This run uses the IHP SG13G2 PDK with a modified .lib file. The gates' delay, capacitance and power values were changed, so the results differ from those of the original IHP SG13G2. The other PDK files (.lef, .gds, wire RC) are unchanged.

<file path="src/rtl/ladybird_alu_arbiter.sv">
// Two-requester round-robin front end for the shared ALU with a one-entry result register.
// SLT/SLTU are resolved locally; every other op captures the external ALU result.

package ladybird_config;
    parameter int unsigned XLEN = 32;
endpackage

module ladybird_alu_arbiter #(
    parameter int unsigned XLEN = ladybird_config::XLEN
) (
    input  logic                 clk,
    input  logic                 nrst,
    input  logic [1:0]           req_valid,
    output logic [1:0]           req_ready,
    input  logic [1:0][2:0]      req_op,
    input  logic [1:0]           req_alt,
    input  logic [1:0][XLEN-1:0] req_src1,
    input  logic [1:0][XLEN-1:0] req_src2,
    output logic [2:0]           alu_operation,
    output logic                 alu_alternate,
    output logic [XLEN-1:0]      alu_src1,
    output logic [XLEN-1:0]      alu_src2,
    input  logic [XLEN-1:0]      alu_q,
    output logic                 rsp_valid,
    input  logic                 rsp_ready,
    output logic [XLEN-1:0]      rsp_q,
    output logic                 rsp_id
);

    typedef enum logic {StEmpty, StFull} state_e;

    state_e            state_q;
    logic              rsp_valid_q;
    logic [XLEN-1:0]   rsp_data_q;
    logic              rsp_id_q;
    logic              ptr_q;

    logic              gnt_en;
    logic              gnt_any;
    logic              gnt_id;
    logic              slt_res;
    logic              sltu_res;
    logic [XLEN-1:0]   result;

    // Grant only looks at valids, pointer, state and rsp_ready so ready never waits on operands.
    always_comb begin
        gnt_en    = nrst && ((state_q == StEmpty) || rsp_ready);
        gnt_any   = gnt_en && (req_valid != 2'b00);
        gnt_id    = 1'b0;
        case (req_valid)
            2'b01:   gnt_id = 1'b0;
            2'b10:   gnt_id = 1'b1;
            2'b11:   gnt_id = ~ptr_q;
            default: gnt_id = 1'b0;
        endcase
        req_ready = 2'b00;
        if (gnt_any) begin
            req_ready[gnt_id] = 1'b1;
        end
    end

    always_comb begin
        alu_operation = 3'b000;
        alu_alternate = 1'b0;
        alu_src1      = '0;
        alu_src2      = '0;
        if (gnt_any) begin
            alu_operation = req_op[gnt_id];
            alu_alternate = req_alt[gnt_id];
            alu_src1      = req_src1[gnt_id];
            alu_src2      = req_src2[gnt_id];
        end
    end

    always_comb begin
        slt_res  = $signed(alu_src1) < $signed(alu_src2);
        sltu_res = alu_src1 < alu_src2;
        case (alu_operation)
            3'b010:  result = {{(XLEN-1){1'b0}}, slt_res};
            3'b011:  result = {{(XLEN-1){1'b0}}, sltu_res};
            default: result = alu_q;
        endcase
    end

    always_ff @(posedge clk or negedge nrst) begin
        if (!nrst) begin
            state_q     <= StEmpty;
            rsp_valid_q <= 1'b0;
            rsp_data_q  <= '0;
            rsp_id_q    <= 1'b0;
            ptr_q       <= 1'b1;
        end else begin
            unique case (state_q)
                StEmpty: begin
                    if (gnt_any) begin
                        state_q     <= StFull;
                        rsp_valid_q <= 1'b1;
                    end
                end
                StFull: begin
                    if (rsp_ready && !gnt_any) begin
                        state_q     <= StEmpty;
                        rsp_valid_q <= 1'b0;
                    end
                end
            endcase
            if (gnt_any) begin
                rsp_data_q <= result;
                rsp_id_q   <= gnt_id;
                ptr_q      <= gnt_id;
            end
        end
    end

    assign rsp_valid = rsp_valid_q;
    assign rsp_q     = rsp_data_q;
    assign rsp_id    = rsp_id_q;

endmodule

</file>
<file path="config.mk">
export PLATFORM = ihp-sg13g2
export DESIGN_NAME = ladybird_alu_arbiter
export DESIGN_NICKNAME = d
export VERILOG_FILES = /design/src/rtl/ladybird_alu_arbiter.sv
export SDC_FILE = /design/constraint.sdc
export NUM_CORES = 1
export LEC_CHECK = 0
export ABC_CLOCK_PERIOD_IN_PS = 3050
export BUFFER_PORTS_ARGS = -buffer_cell sg13g2_buf_2
export CORE_ASPECT_RATIO = 0.9
export CORE_UTILIZATION = 44
export DETAILED_ROUTE_END_ITERATION = 10
export LIB_FILES = /design/modified/sg13g2_stdcell_typ_1p20V_25C.lib
export PLACE_DENSITY = 0.87
export SLEW_MARGIN = 15
export SYNTH_ARGS = -nofsm -noshare
export SYNTH_HDL_FRONTEND = slang
export SYNTH_SLANG_ARGS = --single-unit
</file>
<file path="constraint.sdc">
create_clock -name clk -period 3.05 [get_ports clk]
set_input_delay 0.305 -clock clk [delete_from_list [all_inputs] [get_ports clk]]
set_output_delay 0.305 -clock clk [all_outputs]
set_load 0.01 [all_outputs]
</file>
<file path="ihp-sg13g2_excerpts/config.mk">
# Excerpt of ihp-sg13g2/config.mk
# The design's config.mk overrides what is set with ?=.
export DONT_USE_CELLS += \
sg13g2_lgcp_1 \
sg13g2_sighold \
sg13g2_slgcp_1 \
sg13g2_dfrbp_2
export CORE_MARGIN ?= 17.5
export PLACE_DENSITY ?= 0.65
export MIN_ROUTING_LAYER    ?= Metal2
export MAX_ROUTING_LAYER    ?= Metal5
</file>
<file path="ihp-sg13g2_excerpts/tech.lef">
# Excerpt of ihp-sg13g2/lef/sg13g2_tech.lef
LAYER Metal2
  TYPE ROUTING ;
  DIRECTION VERTICAL ;
  PITCH 0.48 ;
  WIDTH 0.20 ;
END Metal2
LAYER Metal3
  TYPE ROUTING ;
  DIRECTION HORIZONTAL ;
  PITCH 0.42 ;
  WIDTH 0.20 ;
END Metal3
LAYER Metal4
  TYPE ROUTING ;
  DIRECTION VERTICAL ;
  PITCH 0.48 ;
  WIDTH 0.20 ;
END Metal4
LAYER Metal5
  TYPE ROUTING ;
  DIRECTION HORIZONTAL ;
  PITCH 0.42 ;
  WIDTH 0.20 ;
END Metal5
# Excerpt of ihp-sg13g2/lef/sg13g2_stdcell.lef
SITE CoreSite
  CLASS CORE ;
  SIZE 0.48 BY 3.78 ;
END CoreSite
</file>
<file path="ihp-sg13g2_excerpts/setRC.tcl">
# Excerpt of ihp-sg13g2/setRC.tcl
# kohm/um and pF/um, for estimates until the routed wires are extracted.
set_layer_rc -layer Metal2 -resistance 2.53519E-03 -capacitance 1.69121E-04
set_layer_rc -layer Metal3 -resistance 1.54329E-03 -capacitance 1.82832E-04
set_layer_rc -layer Metal4 -resistance 6.31424E-04 -capacitance 1.66454E-04
set_layer_rc -layer Metal5 -resistance 6.84051E-04 -capacitance 8.57431E-05
set_wire_rc -signal -resistance 2.07259E-03 -capacitance 1.73072E-04
set_wire_rc -clock -resistance 2.48603E-03 -capacitance 1.44812E-04
</file>
<file path="ihp-sg13g2_excerpts/modified/cells.lib">
/* Modified .lib (not the original IHP SG13G2 values) */
/* An excerpt, not the whole library; the values are the modified ones that the flow read. Cells:
   for some kinds of gate, the type with the most total area after synthesis of run 1. It also
   covers part of the worst setup path after synthesis of run 1. Delay tables are given for some
   arcs of that path, cut to the rows and columns near its slews and loads. Where several tables fit
   an arc's edges, the slowest sets its delay; tables that set no delay on this path are left out.
   Further tables are examples, with their first few index points only. Everything else is left out.
   */
/* /design/modified/sg13g2_stdcell_typ_1p20V_25C.lib (modified) */
library (sg13g2_stdcell_typ_1p20V_25C) {
  delay_model : table_lookup;
  capacitive_load_unit (1,pf);
  leakage_power_unit : "1pW";
  time_unit : "1ns";
  voltage_unit : "1V";
  nom_voltage : 1.2;
  power_lut_template (POWER_7x7ds1) {
    variable_1 : input_transition_time;
    variable_2 : total_output_net_capacitance;
  }
  lu_table_template (TIMING_DELAY_7x7ds1) {
    variable_1 : input_net_transition;
    variable_2 : total_output_net_capacitance;
  }
  power_lut_template (passive_POWER_7x1ds1) {
    variable_1 : input_transition_time;
  }
  cell (sg13g2_a221oi_1) {
    area : 14.5152;
    pin (Y) {
      direction : "output";
      function : "!((A1*A2)+(B1*B2)+C1)";
      max_capacitance : 0.3;
      timing () {
        related_pin : "C1";
        timing_sense : negative_unate;
        timing_type : combinational;
        when : "(!A1 * !A2 * B1 * !B2)";
        cell_fall (TIMING_DELAY_7x7ds1) {
          index_1 ("0.0186, 0.0966, 0.174");
          index_2 ("0.001, 0.0234");
          values ( \
            "0.0314576, 0.0958239", \
            "0.0628077, 0.154053", \
            "0.0797414, 0.197934" \
          );
        }
      }
    }
    pin (A1) {
      direction : "input";
      capacitance : 0.00293688;
    }
    pin (A2) {
      direction : "input";
      capacitance : 0.00297245;
    }
    pin (B1) {
      direction : "input";
      capacitance : 0.00289528;
    }
    pin (B2) {
      direction : "input";
      capacitance : 0.00299038;
    }
    pin (C1) {
      direction : "input";
      capacitance : 0.00282734;
    }
  }
  cell (sg13g2_a22oi_1) {
    area : 10.8486;
    cell_leakage_power : 136.088;
    pin (Y) {
      direction : "output";
      function : "!((A1*A2)+(B1*B2))";
      max_capacitance : 0.3;
      internal_power () {
        related_pin : "B2";
        rise_power (POWER_7x7ds1) {
          index_1 ("0.0186, 0.0966, 0.174");
          index_2 ("0.001, 0.0234");
          values ( \
            "0.00329585, 0.00360707", \
            "0.00295858, 0.00331908", \
            "0.00302533, 0.00329436" \
          );
        }
      }
    }
    pin (A1) {
      direction : "input";
      capacitance : 0.00307257;
    }
    pin (A2) {
      direction : "input";
      capacitance : 0.00306473;
    }
    pin (B1) {
      direction : "input";
      capacitance : 0.00300749;
    }
    pin (B2) {
      direction : "input";
      capacitance : 0.00298524;
    }
  }
  cell (sg13g2_and2_1) {
    area : 9.072;
    cell_leakage_power : 86.6943;
    pin (X) {
      direction : "output";
      function : "(A*B)";
      max_capacitance : 0.3;
      timing () {
        related_pin : "A";
        timing_sense : positive_unate;
        timing_type : combinational;
        cell_rise (TIMING_DELAY_7x7ds1) {
          index_1 ("0.0186, 0.0966");
          index_2 ("0.001, 0.0234, 0.039");
          values ( \
            "0.108728, 0.221534, 0.293207", \
            "0.161519, 0.275922, 0.34747" \
          );
        }
      }
    }
    pin (A) {
      direction : "input";
      capacitance : 0.00190692;
    }
    pin (B) {
      direction : "input";
      capacitance : 0.00190209;
    }
  }
  cell (sg13g2_buf_8) {
    area : 23.5872;
    cell_leakage_power : 602.64;
    pin (X) {
      direction : "output";
      function : "A";
      max_capacitance : 2.4;
      timing () {
        related_pin : "A";
        timing_sense : positive_unate;
        timing_type : combinational;
        cell_rise (TIMING_DELAY_7x7ds1) {
          index_1 ("0.0186, 0.0966");
          index_2 ("0.001, 0.1872");
          values ( \
            "0.101125, 0.232967", \
            "0.169558, 0.303528" \
          );
        }
      }
    }
    pin (A) {
      direction : "input";
      capacitance : 0.00907973;
    }
  }
  cell (sg13g2_dfrbpq_1) {
    area : 48.9888;
    cell_leakage_power : 602.409;
    pin (Q) {
      direction : "output";
      function : "IQ";
      max_capacitance : 0.3;
      timing () {
        related_pin : "CLK";
        timing_sense : non_unate;
        timing_type : rising_edge;
        cell_rise (TIMING_DELAY_7x7ds1) {
          index_1 ("0.0186, 0.0966, 0.174");
          index_2 ("0.001, 0.0234");
          values ( \
            "0.157875, 0.223772", \
            "0.195822, 0.262299", \
            "0.221748, 0.288102" \
          );
        }
      }
    }
    pin (CLK) {
      direction : "input";
      capacitance : 0.00288047;
      internal_power () {
        rise_power (passive_POWER_7x1ds1) {
          index_1 ("0.0186, 0.0966, 0.174");
          values ( \
            "0.0163493, 0.0157775, 0.0158166" \
          );
        }
      }
    }
    pin (D) {
      direction : "input";
      capacitance : 0.0014764;
    }
    pin (RESET_B) {
      direction : "input";
      capacitance : 0.00529013;
    }
    ff (IQ,IQN) {
      clear : "RESET_B'";
      clocked_on : "CLK";
      next_state : "D";
    }
  }
  cell (sg13g2_inv_1) {
    area : 5.4432;
    cell_leakage_power : 41.5821;
    pin (Y) {
      direction : "output";
      function : "!(A)";
      max_capacitance : 0.3;
    }
    pin (A) {
      direction : "input";
      capacitance : 0.00301082;
    }
  }
  cell (sg13g2_inv_8) {
    area : 18.144;
    pin (Y) {
      direction : "output";
      function : "!(A)";
      max_capacitance : 2.4;
      timing () {
        related_pin : "A";
        timing_sense : negative_unate;
        timing_type : combinational;
        cell_rise (TIMING_DELAY_7x7ds1) {
          index_1 ("0.0186, 0.0966");
          index_2 ("0.001, 0.1872");
          values ( \
            "0.0166583, 0.0863205", \
            "0.0306506, 0.129555" \
          );
        }
      }
    }
    pin (A) {
      direction : "input";
      capacitance : 0.0235732;
    }
  }
  cell (sg13g2_nand2_1) {
    area : 7.2576;
    cell_leakage_power : 51.9972;
    pin (Y) {
      direction : "output";
      function : "!(A*B)";
      max_capacitance : 0.3;
      internal_power () {
        related_pin : "B";
        rise_power (POWER_7x7ds1) {
          index_1 ("0.0186, 0.0966");
          index_2 ("0.001, 0.0234, 0.039");
          values ( \
            "0.00245523, 0.00264093, 0.00260987", \
            "0.00226322, 0.00246959, 0.00247613" \
          );
        }
      }
    }
    pin (A) {
      direction : "input";
      capacitance : 0.00285707;
    }
    pin (B) {
      direction : "input";
      capacitance : 0.00294834;
    }
  }
  cell (sg13g2_nand4_1) {
    area : 10.8864;
    pin (Y) {
      direction : "output";
      function : "!(A*B*C*D)";
      max_capacitance : 0.3;
      timing () {
        related_pin : "D";
        timing_sense : negative_unate;
        timing_type : combinational;
        cell_fall (TIMING_DELAY_7x7ds1) {
          index_1 ("0.0186, 0.0966");
          index_2 ("0.001, 0.0234");
          values ( \
            "0.142685, 0.448731", \
            "0.187126, 0.498774" \
          );
        }
      }
    }
    pin (A) {
      direction : "input";
      capacitance : 0.00284232;
    }
    pin (B) {
      direction : "input";
      capacitance : 0.00298024;
    }
    pin (C) {
      direction : "input";
      capacitance : 0.00299878;
    }
    pin (D) {
      direction : "input";
      capacitance : 0.00296935;
    }
  }
  cell (sg13g2_nor2b_1) {
    area : 9.072;
    cell_leakage_power : 106.812;
    pin (Y) {
      direction : "output";
      function : "!(A+!B_N)";
      max_capacitance : 0.3;
    }
    pin (A) {
      direction : "input";
      capacitance : 0.00280654;
    }
    pin (B_N) {
      direction : "input";
      capacitance : 0.00217529;
    }
  }
  cell (sg13g2_nor4_2) {
    area : 21.7728;
    pin (Y) {
      direction : "output";
      function : "!(A+B+C+D)";
      max_capacitance : 0.6;
      timing () {
        related_pin : "C";
        timing_sense : negative_unate;
        timing_type : combinational;
        cell_rise (TIMING_DELAY_7x7ds1) {
          index_1 ("0.174, 0.3294");
          index_2 ("0.001, 0.0468");
          values ( \
            "0.188755, 0.60036", \
            "0.221626, 0.671229" \
          );
        }
      }
    }
    pin (A) {
      direction : "input";
      capacitance : 0.00552852;
    }
    pin (B) {
      direction : "input";
      capacitance : 0.00548847;
    }
    pin (C) {
      direction : "input";
      capacitance : 0.00544518;
    }
    pin (D) {
      direction : "input";
      capacitance : 0.00531261;
    }
  }
  cell (sg13g2_o21ai_1) {
    area : 9.072;
    cell_leakage_power : 93.7136;
    pin (Y) {
      direction : "output";
      function : "!((A1+A2)*B1)";
      max_capacitance : 0.3;
      timing () {
        related_pin : "A1";
        timing_sense : negative_unate;
        timing_type : combinational;
        cell_rise (TIMING_DELAY_7x7ds1) {
          index_1 ("0.0186, 0.0966");
          index_2 ("0.001, 0.0234, 0.039");
          values ( \
            "0.103604, 0.346622, 0.513025", \
            "0.14779, 0.39685, 0.563692" \
          );
        }
      }
    }
    pin (A1) {
      direction : "input";
      capacitance : 0.0034727;
    }
    pin (A2) {
      direction : "input";
      capacitance : 0.00344082;
    }
    pin (B1) {
      direction : "input";
      capacitance : 0.00330592;
    }
  }
  cell (sg13g2_or2_1) {
    area : 9.072;
    cell_leakage_power : 144.768;
    pin (X) {
      direction : "output";
      function : "(A+B)";
      max_capacitance : 0.3;
      timing () {
        related_pin : "A";
        timing_sense : positive_unate;
        timing_type : combinational;
        cell_rise (TIMING_DELAY_7x7ds1) {
          index_1 ("0.0186, 0.0966");
          index_2 ("0.001, 0.0234, 0.039");
          values ( \
            "0.0789134, 0.171277, 0.232084", \
            "0.130943, 0.224039, 0.28492" \
          );
        }
      }
    }
    pin (A) {
      direction : "input";
      capacitance : 0.00202437;
    }
    pin (B) {
      direction : "input";
      capacitance : 0.00188364;
    }
  }
  cell (sg13g2_xnor2_1) {
    area : 14.5152;
    cell_leakage_power : 200.61;
    pin (Y) {
      direction : "output";
      function : "!(A^B)";
      max_capacitance : 0.3;
    }
    pin (A) {
      direction : "input";
      capacitance : 0.00522826;
    }
    pin (B) {
      direction : "input";
      capacitance : 0.00473213;
    }
  }
  cell (sg13g2_xor2_1) {
    area : 14.5152;
    pin (X) {
      direction : "output";
      function : "(A^B)";
      max_capacitance : 0.3;
      timing () {
        related_pin : "A";
        timing_sense : non_unate;
        timing_type : combinational;
        cell_rise (TIMING_DELAY_7x7ds1) {
          index_1 ("0.0186, 0.0966, 0.174, 0.3294");
          index_2 ("0.001, 0.0234");
          values ( \
            "0.0828039, 0.26884", \
            "0.123149, 0.315511", \
            "0.147838, 0.354798", \
            "0.180139, 0.423936" \
          );
        }
      }
    }
    pin (A) {
      direction : "input";
      capacitance : 0.0053431;
    }
    pin (B) {
      direction : "input";
      capacitance : 0.00477612;
    }
  }
}
</file>
(results with the modified .lib)
Use of the excerpt's cells after synthesis of run 1
Cells by type: dfrbpq_1 (number 36, area 1763.6 sq um); a22oi_1 (number 69, area 748.6 sq um); nand2_1 (number 102, area 740.3 sq um); o21ai_1 (number 69, area 626.0 sq um); nand4_1 (number 46, area 500.8 sq um); inv_1 (number 74, area 402.8 sq um); nor2b_1 (number 38, area 344.7 sq um); and2_1 (number 32, area 290.3 sq um); a221oi_1 (number 13, area 188.7 sq um); buf_8 (number 8, area 188.7 sq um); xnor2_1 (number 5, area 72.6 sq um); nor4_2 (number 3, area 65.3 sq um); or2_1 (number 6, area 54.4 sq um); inv_8 (number 2, area 36.3 sq um); xor2_1 (number 1, area 14.5 sq um); types not in the excerpt (19) (number 201, area 1957.7 sq um); all cells (number 705, area 7995.3 sq um).

Cell delays on the worst setup path before layout of run 1
No wires, ideal clock.

Path type: in2reg. Arrival at the input port: 0.3050 ns.

Arcs: buf_8 (arc A->X, edge in and out fall->fall, input transition 0.0000 ns, fanout 8, output load 0.0213 pF, cell delay 0.1110 ns); nand2b_2 (arc B->Y, edge in and out fall->rise, input transition 0.0416 ns, fanout 1, output load 0.0092 pF, cell delay 0.0668 ns); buf_8 (arc A->X, edge in and out rise->rise, input transition 0.0660 ns, fanout 5, output load 0.0150 pF, cell delay 0.1526 ns); nand4_1 (arc D->Y, edge in and out rise->fall, input transition 0.0422 ns, fanout 1, output load 0.0089 pF, cell delay 0.2650 ns); buf_8 (arc A->X, edge in and out fall->fall, input transition 0.2448 ns, fanout 9, output load 0.0478 pF, cell delay 0.2880 ns); inv_8 (arc A->Y, edge in and out fall->rise, input transition 0.0762 ns, fanout 8, output load 0.0392 pF, cell delay 0.0457 ns); buf_8 (arc A->X, edge in and out rise->rise, input transition 0.0378 ns, fanout 10, output load 0.0288 pF, cell delay 0.1377 ns); a22oi_1 (arc B1->Y, edge in and out rise->fall, input transition 0.0518 ns, fanout 4, output load 0.0143 pF, cell delay 0.1354 ns); xor2_1 (arc A->X, edge in and out fall->rise, input transition 0.1355 ns, fanout 1, output load 0.0031 pF, cell delay 0.1540 ns); nand4_1 (arc B->Y, edge in and out rise->fall, input transition 0.1077 ns, fanout 2, output load 0.0082 pF, cell delay 0.2736 ns); nor4_2 (arc C->Y, edge in and out fall->rise, input transition 0.2673 ns, fanout 2, output load 0.0060 pF, cell delay 0.2561 ns); nand4_1 (arc C->Y, edge in and out rise->fall, input transition 0.2009 ns, fanout 1, output load 0.0028 pF, cell delay 0.2455 ns); a21oi_1 (arc B1->Y, edge in and out fall->rise, input transition 0.1459 ns, fanout 1, output load 0.0029 pF, cell delay 0.1188 ns); a221oi_1 (arc C1->Y, edge in and out rise->fall, input transition 0.0906 ns, fanout 1, output load 0.0022 pF, cell delay 0.0651 ns); nand3b_1 (arc A_N->Y, edge in and out fall->fall, input transition 0.1180 ns, fanout 1, output load 0.0015 pF, cell delay 0.1997 ns).

Arrival: 2.8201 ns. Required time: 2.9043 ns. Setup slack: 0.0842 ns.

(results with the modified .lib)
==> results of run 1 <==
==> flip-flops by register name (all words and copies together) (netlist names) <==
signal,count
rsp_q,32
ptr_q,1
rsp_id,1
rsp_valid,1
state_q,1
==> stage by stage <==
| stage | std cells | utilization | area (µm²) | setup TNS, ns | hold slack [ns] |
|---|---|---|---|---|---|
| after floorplan | 705 | - | 7998 | 0 | 0.2697 |
| after global placement | 1141 | 0.6552 | 11570 | -5.821 | 0.2976 |
| after detailed placement | 1141 | 0.6552 | 11570 | -9.400 | 0.3075 |
| after CTS | 1160 | 0.6741 | 11910 | -0.1083 | 0.2283 |
| after global routing | 1169 | 0.6914 | 12210 | -0.7314 | 0.2280 |
| final | 1169 | 0.6914 | 12210 | -0.1913 | 0.2358 |
==> final timing paths <==
kind,end,from,slack (ns),depth (start not counted)
worst max-delay path,rsp_q[0]$_DFFE_PN0P_,ptr_q$_DFFE_PN1P_,-0.19,16
worst min-delay path,rsp_q[28]$_DFFE_PN0P_,alu_q[28],0.24,3
worst max register to register,rsp_q[0]$_DFFE_PN0P_,ptr_q$_DFFE_PN1P_,-0.19,16
worst min register to register,rsp_id$_DFFE_PN0P_,rsp_id$_DFFE_PN0P_,0.32,2
max in group asynchronous,rsp_q[25]$_DFFE_PN0P_,nrst,0.48,6
min in group asynchronous,state_q$_DFF_PN0_,nrst,0.68,2
==> worst min-delay path, delay by kind of cell <==
| kind | cells | cell delay [ns] |
|---|---|---|
| compound gates | 1 | 0.08 |
| simple gates | 1 | 0.06 |
| buf+inv | 1 | 0.10 |
==> repair_timing <==
item	4_1_cts	5_1_grt
pin swaps	8	24
resized for setup	10	34
setup endpoints to repair	32	36
cloned	0	0
setup buffers	6	9
==> layout make-up <==
| class | instances | area [µm²] | area share |
|---|---|---|---|
| clock inverters | 4 | 21.77 | 0.001783 |
| repair buffers | 504 | 4529 | 0.3708 |
| inverters | 77 | 446.3 | 0.03655 |
| multi-input cells | 539 | 5238 | 0.4289 |
| flip-flops and latches | 36 | 1765 | 0.1446 |
| clock buffers | 9 | 212.3 | 0.01738 |
==> cells by family (layout without fill, tap and decap cells) <==
family | count (synthesis) | count (layout) | share of synthesized area
buf+inv | 130 | 594 | 0.1300
simple gates | 335 | 335 | 0.3831
xor+xnor | 6 | 6 | 0.01089
compound gates | 198 | 198 | 0.2554
flops | 36 | 36 | 0.2206
==> metal layers <==
layer / up-vias / part of all wire / global-route usage / wire length (µm)
Metal1: 3445 / - / - / -
Metal3: 422 / 0.46 / 0.2131 / 13870
Metal5: - / 0.00079 / 0 / 24
Metal2: 3177 / 0.47 / 0.3257 / 14270
Metal4: 8 / 0.072 / 0.003629 / 2189
==> power by group through the flow <==
stage / Sequential (W) / Clock (W) / Combinational (W)
floorplan: 0.00113 / 0 / 0.000358
global placement: 0.00111 / 0 / 0.000721
detailed placement: 0.00111 / 0 / 0.000738
CTS: 0.00110 / 0.000404 / 0.000752
global route: 0.00111 / 0.000426 / 0.000850
finish: 0.00110 / 0.000402 / 0.000793
==> cell usage in the layout, fill, tap and decap left out, types with 6 or more instances in the layout <==
cell | netlist | routed
buf_2 | 15 | 297
buf_1 | 23 | 186
nand2_1 | 102 | 102
inv_1 | 74 | 78
a22oi_1 | 69 | 69
o21ai_1 | 69 | 69
nand4_1 | 46 | 46
nor2b_1 | 38 | 37
dfrbpq_1 | 36 | 35
and2_1 | 32 | 32
a21oi_1 | 33 | 32
nand2b_1 | 26 | 25
nor2_1 | 24 | 24
buf_8 | 8 | 22
a21o_1 | 13 | 13
a221oi_1 | 13 | 13
nor4_1 | 14 | 12
nand3b_1 | 12 | 12
nand3_1 | 10 | 10
nor3_1 | 8 | 7
or2_1 | 6 | 6
buf_4 | 7 | 6
==> impl_metrics.ini, run 1 <==
[place]
dp_hpwl_um = 26020
gp_congestion = 0.6180
port_buffers = 276
pre_cts_ws_ns = -0.4624

[sta]
timing.fmax_mhz = 308.5
clock_skew_ns = 0.004848
min_period_over_period = 1.063
hold_violations = 0
worst_slack_ns = -0.1913
max_slew.worst_pin.slew_ns = 0.6504
drv_fanout = 0
period_minus_slack_ns = 3.241
drv_slew = 0
slew_headroom = 0.7406
finalSetupViolCount = 1
rsz0062_at_grt = yes

[synthesis]
synth_common_cells = 102 x nand2_1, 74 x inv_1, 69 x a22oi_1, 69 x o21ai_1, 46 x nand4_1
yosys_warnings = 1
synth_top_area_frac = 0.2206
netlist_top_cells_area = dfrbpq_1 22%, a22oi_1 9.4%, nand2_1 9.3%
synth_cell_types = 34
synth.avg_cell_area_um2 = 11.34
synth_area_leader_cell = dfrbpq_1
synthFlopType = dfrbpq_1
synth-seq-cells = 36
syn_inst = 705
syn_area_um2 = 7998
syn_nets = 878
synth.most_common_cell = nand2_1
seq_area_frac_synth = 0.2206

[worst_setup_path]
crit_path_frequent_cell = buf_1
critPathBufInv = 7
crit_path_end_kind = flop
arrival_ns = 3.45
path_class = flop to flop
max_stage_delay_ns = 0.27
cp-start-kind = flop
worstPathMaxFanout = 8
worst_path_max_delay_cell = nand4_1
crit_required_ns = 3.26
critical_path.top_delay_family = buffers and inverters
crit_chain = nand2b_2, nand4_1, buf_2, inv_8, buf_16, buf_16, a22oi_1, nand2b_1, buf_1, buf_1, buf_1, a221oi_1, o21ai_1, a21oi_1, nand4_1, nand3b_1

[power]
finalPower_w = 0.002299
switching_share = 0.2377
ir_drop_mv = 4.202
p_leak_nw = 331.4
power_density_nw_per_um2 = 188.2
p_sw_w = 0.0005463
pwr-share-seq = 0.480
p_int_w = 0.001752
power_frac_comb = 0.345
clkPwrFrac = 0.175

[clock_tree]
clk_pin_slew_ns = 0.05
holdBufCountCts = 0
clock_latency_ns = 0.36
root_buffer = buf_8
cts_made_buffers = 9
clock_path_buffers = 2
cts_tree = built
htreeDepth = 3
clock-sinks = 36

[job]
drv_cap = 0

[route]
avgRoutedWirePerCell_um = 25.97
first_iter_violations = 716
vias = 7052
drt-total-wl_um = 30360
firstDrtPassIters = 5
ant_nets = 0
drc_errors = 0
viasPerCell = 6.033

[global_route]
grt_pass1_wl_um = 44120
grt.overflow.total = 0
grt.total_usage = 0.1325
antenna_found_initial = 0
grt_max_degree = 9
first_global_vias = 6511

[outcome]
violations = setup timing
outcome = complete, but fails checks

[floorplan]
die_y_um = 162.9
num_io_pins = 277
n_tap_cell = 0
dieArea_um2 = 28850
fp.dieW_um = 177.1
core_um2 = 17660
initial_core_util = 0.4528
row_count = 33

[hold_path]
hold_class = primary input to flop

[finish]
n_antenna_cell = 0
area_growth_syn_to_layout_pct = 52.70
final_nets = 1340
layout-drive-gt1-share = 0.2934
fill_cells = 904
Power figures use the tool's default switching activity.
==> run 2: changes to the inputs <==
==> config.mk (replaced) <==
export PLATFORM = ihp-sg13g2
export DESIGN_NAME = ladybird_alu_arbiter
export DESIGN_NICKNAME = d
export VERILOG_FILES = /design/src/rtl/ladybird_alu_arbiter.sv
export SDC_FILE = /design/constraint.sdc
export NUM_CORES = 1
export LEC_CHECK = 0
export ABC_CLOCK_PERIOD_IN_PS = 4000
export BUFFER_PORTS_ARGS = -buffer_cell sg13g2_buf_2
export CORE_ASPECT_RATIO = 0.9
export CORE_UTILIZATION = 52
export DETAILED_ROUTE_END_ITERATION = 10
export LIB_FILES = /design/modified/sg13g2_stdcell_typ_1p20V_25C.lib
export PLACE_DENSITY = 0.95
export SLEW_MARGIN = 10
export SYNTH_ARGS = -nofsm -noshare
export SYNTH_HDL_FRONTEND = slang
export SYNTH_SLANG_ARGS = --single-unit
==> constraint.sdc (replaced) <==
create_clock -name clk -period 4 [get_ports clk]
set_input_delay 0.4 -clock clk [delete_from_list [all_inputs] [get_ports clk]]
set_output_delay 0.4 -clock clk [all_outputs]
set_load 0.01 [all_outputs]
(results with the modified .lib)
==> impl_metrics.ini, run 2 (synthesis results as in run 1) <==
[outcome]
outcome = complete, no violations

[floorplan]
num_io_pins = 277
core_um2 = 14750
n_tap_cell = 0
dieArea_um2 = 25300
row_count = 30
die_y_um = 152.7
initial_core_util = 0.5422
fp.dieW_um = 165.7

[sta]
finalSetupViolCount = 0
finalSetupTns_ns = 0
hold_violations = 0
rsz0062_at_grt = no
max_slew.worst_pin.slew_ns = 0.6782
holdWs_ns = 0.2266
slew_headroom = 0.7295
drv_fanout = 0
timing.fmax_mhz = 274.1
drv_slew = 0
period_minus_slack_ns = 3.649
min_period_over_period = 0.9122
clock_skew_ns = 0.01167

[route]
firstDrtPassIters = 5
vias = 6403
first_iter_violations = 636
viasPerCell = 6.277
drc_errors = 0
drt-total-wl_um = 27810
ant_nets = 0
avgRoutedWirePerCell_um = 27.27

[finish]
fill_cells = 767
fin_util = 0.7237
n_antenna_cell = 0
final_nets = 1191
final_cell_mix = 281 x buf_2, 102 x nand2_1, 78 x inv_1, 72 x buf_1
layout-drive-gt1-share = 0.2951
finalInstanceArea_um2 = 10680
area_growth_syn_to_layout_pct = 33.48
largest_reg_flops = 32
mostFrequentLayoutCell = buf_2

[global_route]
grt_max_degree = 9
grt_pass1_wl_um = 42290
first_global_vias = 6197
grt.overflow.total = 0
grt.total_usage = 0.1439
antenna_found_initial = 0

[clock_tree]
cts_made_buffers = 9
root_buffer = buf_4
cts_tree = built
post_cts_resized = 0
clock_latency_ns = 0.46
clk_pin_slew_ns = 0.09
htreeDepth = 3
clock_path_buffers = 2
clock-sinks = 36

[worst_setup_path]
crit_path_frequent_cell = nand4_1
reg2reg_from = state_q$_DFF_PN0_
timing.rr.end = rsp_q[0]$_DFFE_PN0P_
path_class = flop to flop
max_stage_delay_ns = 0.43
worst_path_max_delay_cell = and4_1
crit_required_ns = 4.32
rr_worst_depth = 13
crit_chain = nand2b_1, buf_1, buf_1, buf_1, nand4_1, and2_1, nand4_1, nor2_1, and4_1, and2_1, nand4_1, nand4_1, nand3b_1
cp-start-kind = flop
critical_path.top_delay_family = simple AND/OR/NAND/NOR gates
worstSetupStartpoint = state_q$_DFF_PN0_
crit_cells = 13
critPathBufInv = 3
worstPathMaxFanout = 7
rrSetupSlack_ns = 0.35
crit_path_end_kind = flop
crit_end = rsp_q[0]$_DFFE_PN0P_
arrival_ns = 3.97

[place]
dp_hpwl_um = 24200
port_buffers = 276
gp_congestion = 0.6058
placed_cell_area_um2 = 10510

[hold_path]
hold_class = primary input to flop

[job]
drv_cap = 0

[power]
p_leak_nw = 246.9
ir_drop_mv = 1.839
power_density_nw_per_um2 = 145.5
[run 2: cell types whose count changed in the layout (fill, tap and decap cells not counted), sizes merged]
cell	previous run	this run
buf	513	364
[run 2: per-stage QoR]
stage,cells,worst slack [ns],power [W]
2_1_floorplan,705,0.8903,0.001131
3_3_place_gp,1006,0.2382,0.001352
3_5_place_dp,1006,0.1080,0.001364
4_1_cts,1019,0.3835,0.001546
5_1_grt,1020,0.04010,0.001615
6_report,1020,0.3513,0.001553
[run 2: routing by layer]
layer	vias to the layer above	global-route usage	routed length, µm
Metal4	2	0.002339	1598
Metal5	-	0	6
Metal1	3141	-	-
Metal2	2947	0.3475	12900
Metal3	313	0.2385	13300
[run 2: worst min-delay path by stage]
stage	startpoint	to	cells past startpoint	slack, ns
2_1_floorplan	state_q$_DFF_PN0_	rsp_valid$_DFFE_PN0P_	1	0.27
6_report	alu_q[3]	rsp_q[3]$_DFFE_PN0P_	3	0.23
3_3_place_gp	state_q$_DFF_PN0_	rsp_valid$_DFFE_PN0P_	1	0.29
5_1_grt	alu_q[27]	rsp_q[27]$_DFFE_PN0P_	3	0.17
3_5_place_dp	state_q$_DFF_PN0_	rsp_valid$_DFFE_PN0P_	1	0.30
4_1_cts	alu_q[27]	rsp_q[27]$_DFFE_PN0P_	3	0.20
[run 2: power breakdown]
part,internal (W),total [W],switching [W]
Combinational,0.000257,0.000525,0.000268
Clock,0.000103,0.000192,0.0000892
Sequential,0.000815,0.000836,0.0000210
[run 2: layout make-up]
cell class / instances / area, µm² / share of cell area
flip-flops and latches: 36 / 1764 / 0.1652
multi-input cells: 539 / 5195 / 0.4866
repair buffers: 355 / 3119 / 0.2921
inverters: 77 / 446.3 / 0.04181
clock inverters: 4 / 21.77 / 0.002039
clock buffers: 9 / 130.6 / 0.01224
[run 2: worst reg2reg max path, stage by stage, from the launching register on]
cell	delay, ns
dfrbpq_1	0.22
nand2b_1	0.24
buf_1	0.34
buf_1	0.31
buf_1	0.28
nand4_1	0.12
and2_1	0.24
nand4_1	0.29
nor2_1	0.29
and4_1	0.43
and2_1	0.23
nand4_1	0.18
nand4_1	0.17
nand3b_1	0.17
[run 2: timing repair]
| action | CTS | global route |
|---|---|---|
| setup buffers | 0 | 1 |
| setup endpoints to repair | 0 | 1 |
| hold buffers | 0 | 0 |
==> run 3: changes to the inputs <==
--- a/config.mk
+++ b/config.mk
@@ -10,6 +10,7 @@
 export CORE_ASPECT_RATIO = 0.9
 export CORE_UTILIZATION = 52
 export DETAILED_ROUTE_END_ITERATION = 10
+export GPL_TIMING_DRIVEN = 0
 export LIB_FILES = /design/modified/sg13g2_stdcell_typ_1p20V_25C.lib
 export PLACE_DENSITY = 0.95
 export SLEW_MARGIN = 10
(results with the modified .lib)
==> impl_metrics.ini, run 3 (synthesis results as in run 1) <==
[route]
highest_layer = Metal5
ant_nets = 0
first_iter_violations = 849
dr_wl_metal4_um = 3811
wl_metal2_um = 13870
firstDrtPassIters = 5
avgRoutedWirePerCell_um = 31.57
drc_errors = 0
vias = 7067
drt-total-wl_um = 33330
dr_wl_metal3_um = 15290
viasPerCell = 6.692

[sta]
timing.fmax_mhz = 262.8
hold_violations = 0
worst_slack_ns = 0.1953
drv_fanout = 0
clock_skew_ns = 0.005337
drv_slew = 0
max_slew.worst_pin.slew_ns = 0.5588
min_period_over_period = 0.9512
finalSetupViolCount = 0
rsz0062_at_grt = no
holdWs_ns = 0.2201
slew_headroom = 0.7771
period_minus_slack_ns = 3.805

[clock_tree]
root_buffer = buf_4
clock_latency_ns = 0.46
cts_tree = built
clk_pin_slew_ns = 0.08
clock-sinks = 36
clock_path_buffers = 2
cts_made_buffers = 9
htreeDepth = 3

[worst_setup_path]
rrSetupSlack_ns = 0.20
path_class = flop to flop
cp-start-kind = flop
rr_worst_depth = 17
timing.rr.end = rsp_q[0]$_DFFE_PN0P_
reg2reg_from = state_q$_DFF_PN0_
worstPathMaxFanout = 8
worst_path_max_delay_cell = nand4_1
max_stage_delay_ns = 0.41
crit_path_end_kind = flop
critical_path.top_delay_family = simple AND/OR/NAND/NOR gates
critPathBufInv = 7
crit_chain = nand2b_1, buf_8, nand4_1, buf_8, buf_16, inv_8, buf_8, buf_16, buf_2, nand2_1, o21ai_1, nand4_1, o21ai_1, a221oi_1, a21o_1, nand4_1, nand3b_1
crit_required_ns = 4.33
arrival_ns = 4.14

[finish]
final_nets = 1227
fill_cells = 686
largest_reg_flops = 32
regArea_um2 = 1765
final_cell_mix = 295 x buf_2, 101 x nand2_1, 78 x inv_1, 69 x a22oi_1, 69 x o21ai_1
multiInputGateArea_um2 = 5216
layout-drive-gt1-share = 0.3352
fin_util = 0.7866
mostFrequentLayoutCell = buf_2
n_antenna_cell = 0
area_growth_syn_to_layout_pct = 45.08

[floorplan]
core_um2 = 14750
fp.dieW_um = 165.7
dieArea_um2 = 25300
row_count = 30
num_io_pins = 277
initial_core_util = 0.5422
n_tap_cell = 0
die_y_um = 152.7

[global_route]
antenna_found_initial = 0
first_global_vias = 6522
grt.total_usage = 0.1691
grt_pass1_wl_um = 48050
grt.overflow.total = 0
grt_max_degree = 9

[hold_path]
hold_path_end = rsp_q[9]$_DFFE_PN0P_
hold_class = primary input to flop
holdCritStartpoint = alu_q[9]
holdPathStages = 3

[place]
dp_hpwl_um = 27120
pre_cts_ws_ns = -2.941
gp_congestion = 0.6101
port_buffers = 275

[power]
power_density_nw_per_um2 = 141.6
p_leak_nw = 232.7
finalPower_w = 0.001643
ir_drop_mv = 1.846

[job]
drv_cap = 0

[outcome]
outcome = complete, no violations
-- run 3: cell type report --
| type | instances | share of cell area |
|---|---|---|
| multi-input combinational | 539 | 0.4496 |
| timing repair buffer | 339 | 0.2852 |
| sequential | 36 | 0.1521 |
| buffer | 52 | 0.06145 |
| inverter | 77 | 0.03847 |
| clock buffer | 9 | 0.01126 |
| clock inverter | 4 | 0.001876 |
-- run 3: per-stage QoR --
step	instance area [µm²]	instances	setup TNS [ns]
2_1_floorplan	7998	705	0
3_3_place_gp	10490	980	-20.13
3_5_place_dp	10850	1029	-135.83
4_1_cts	11390	1045	0
5_1_grt	11600	1056	0
6_report	11600	1056	0
-- run 3: how the worst max path moves through the flow --
stage	start	to	slack (ns)	depth (start not counted)
after global placement	nrst	alu_operation[2]	-1.05	12
after detailed placement	nrst	alu_operation[2]	-2.94	20
after floorplan	req_valid[0]	alu_operation[1]	0.89	12
final	state_q$_DFF_PN0_	rsp_q[0]$_DFFE_PN0P_	0.20	17
after global routing	state_q$_DFF_PN0_	rsp_q[0]$_DFFE_PN0P_	0.005	15
after CTS	nrst	rsp_q[0]$_DFFE_PN0P_	0.01	16
-- run 3: what timing repair did --
| item | 4_1_cts | 5_1_grt |
|---|---|---|
| hold buffers | 0 | 0 |
| setup buffers | 4 | 13 |
| endpoints found under the setup margin | 100 | 19 |
| gates cloned | 0 | 0 |
| gates resized for setup | 60 | 20 |
| pin swaps | 3 | 15 |
-- run 3: worst min-delay path, cell delays in order --
cell and delay (ns):
buf_2 0.10, nand2_1 0.06, o21ai_1 0.08
-- run 3: report_power, final --
part / switching, W / internal, W / total (W)
logic: 0.000303 / 0.000311 / 0.000615
clock network: 0.0000867 / 0.000103 / 0.000190
registers: 0.0000222 / 0.000816 / 0.000839
-- run 3: metal layers --
| metal | vias to the layer above | global-route usage |
|---|---|---|
| Metal1 | 3214 | - |
| Metal2 | 3209 | 0.4018 |
| Metal3 | 603 | 0.2767 |
| Metal4 | 41 | 0.01386 |
| Metal5 | - | 0 |
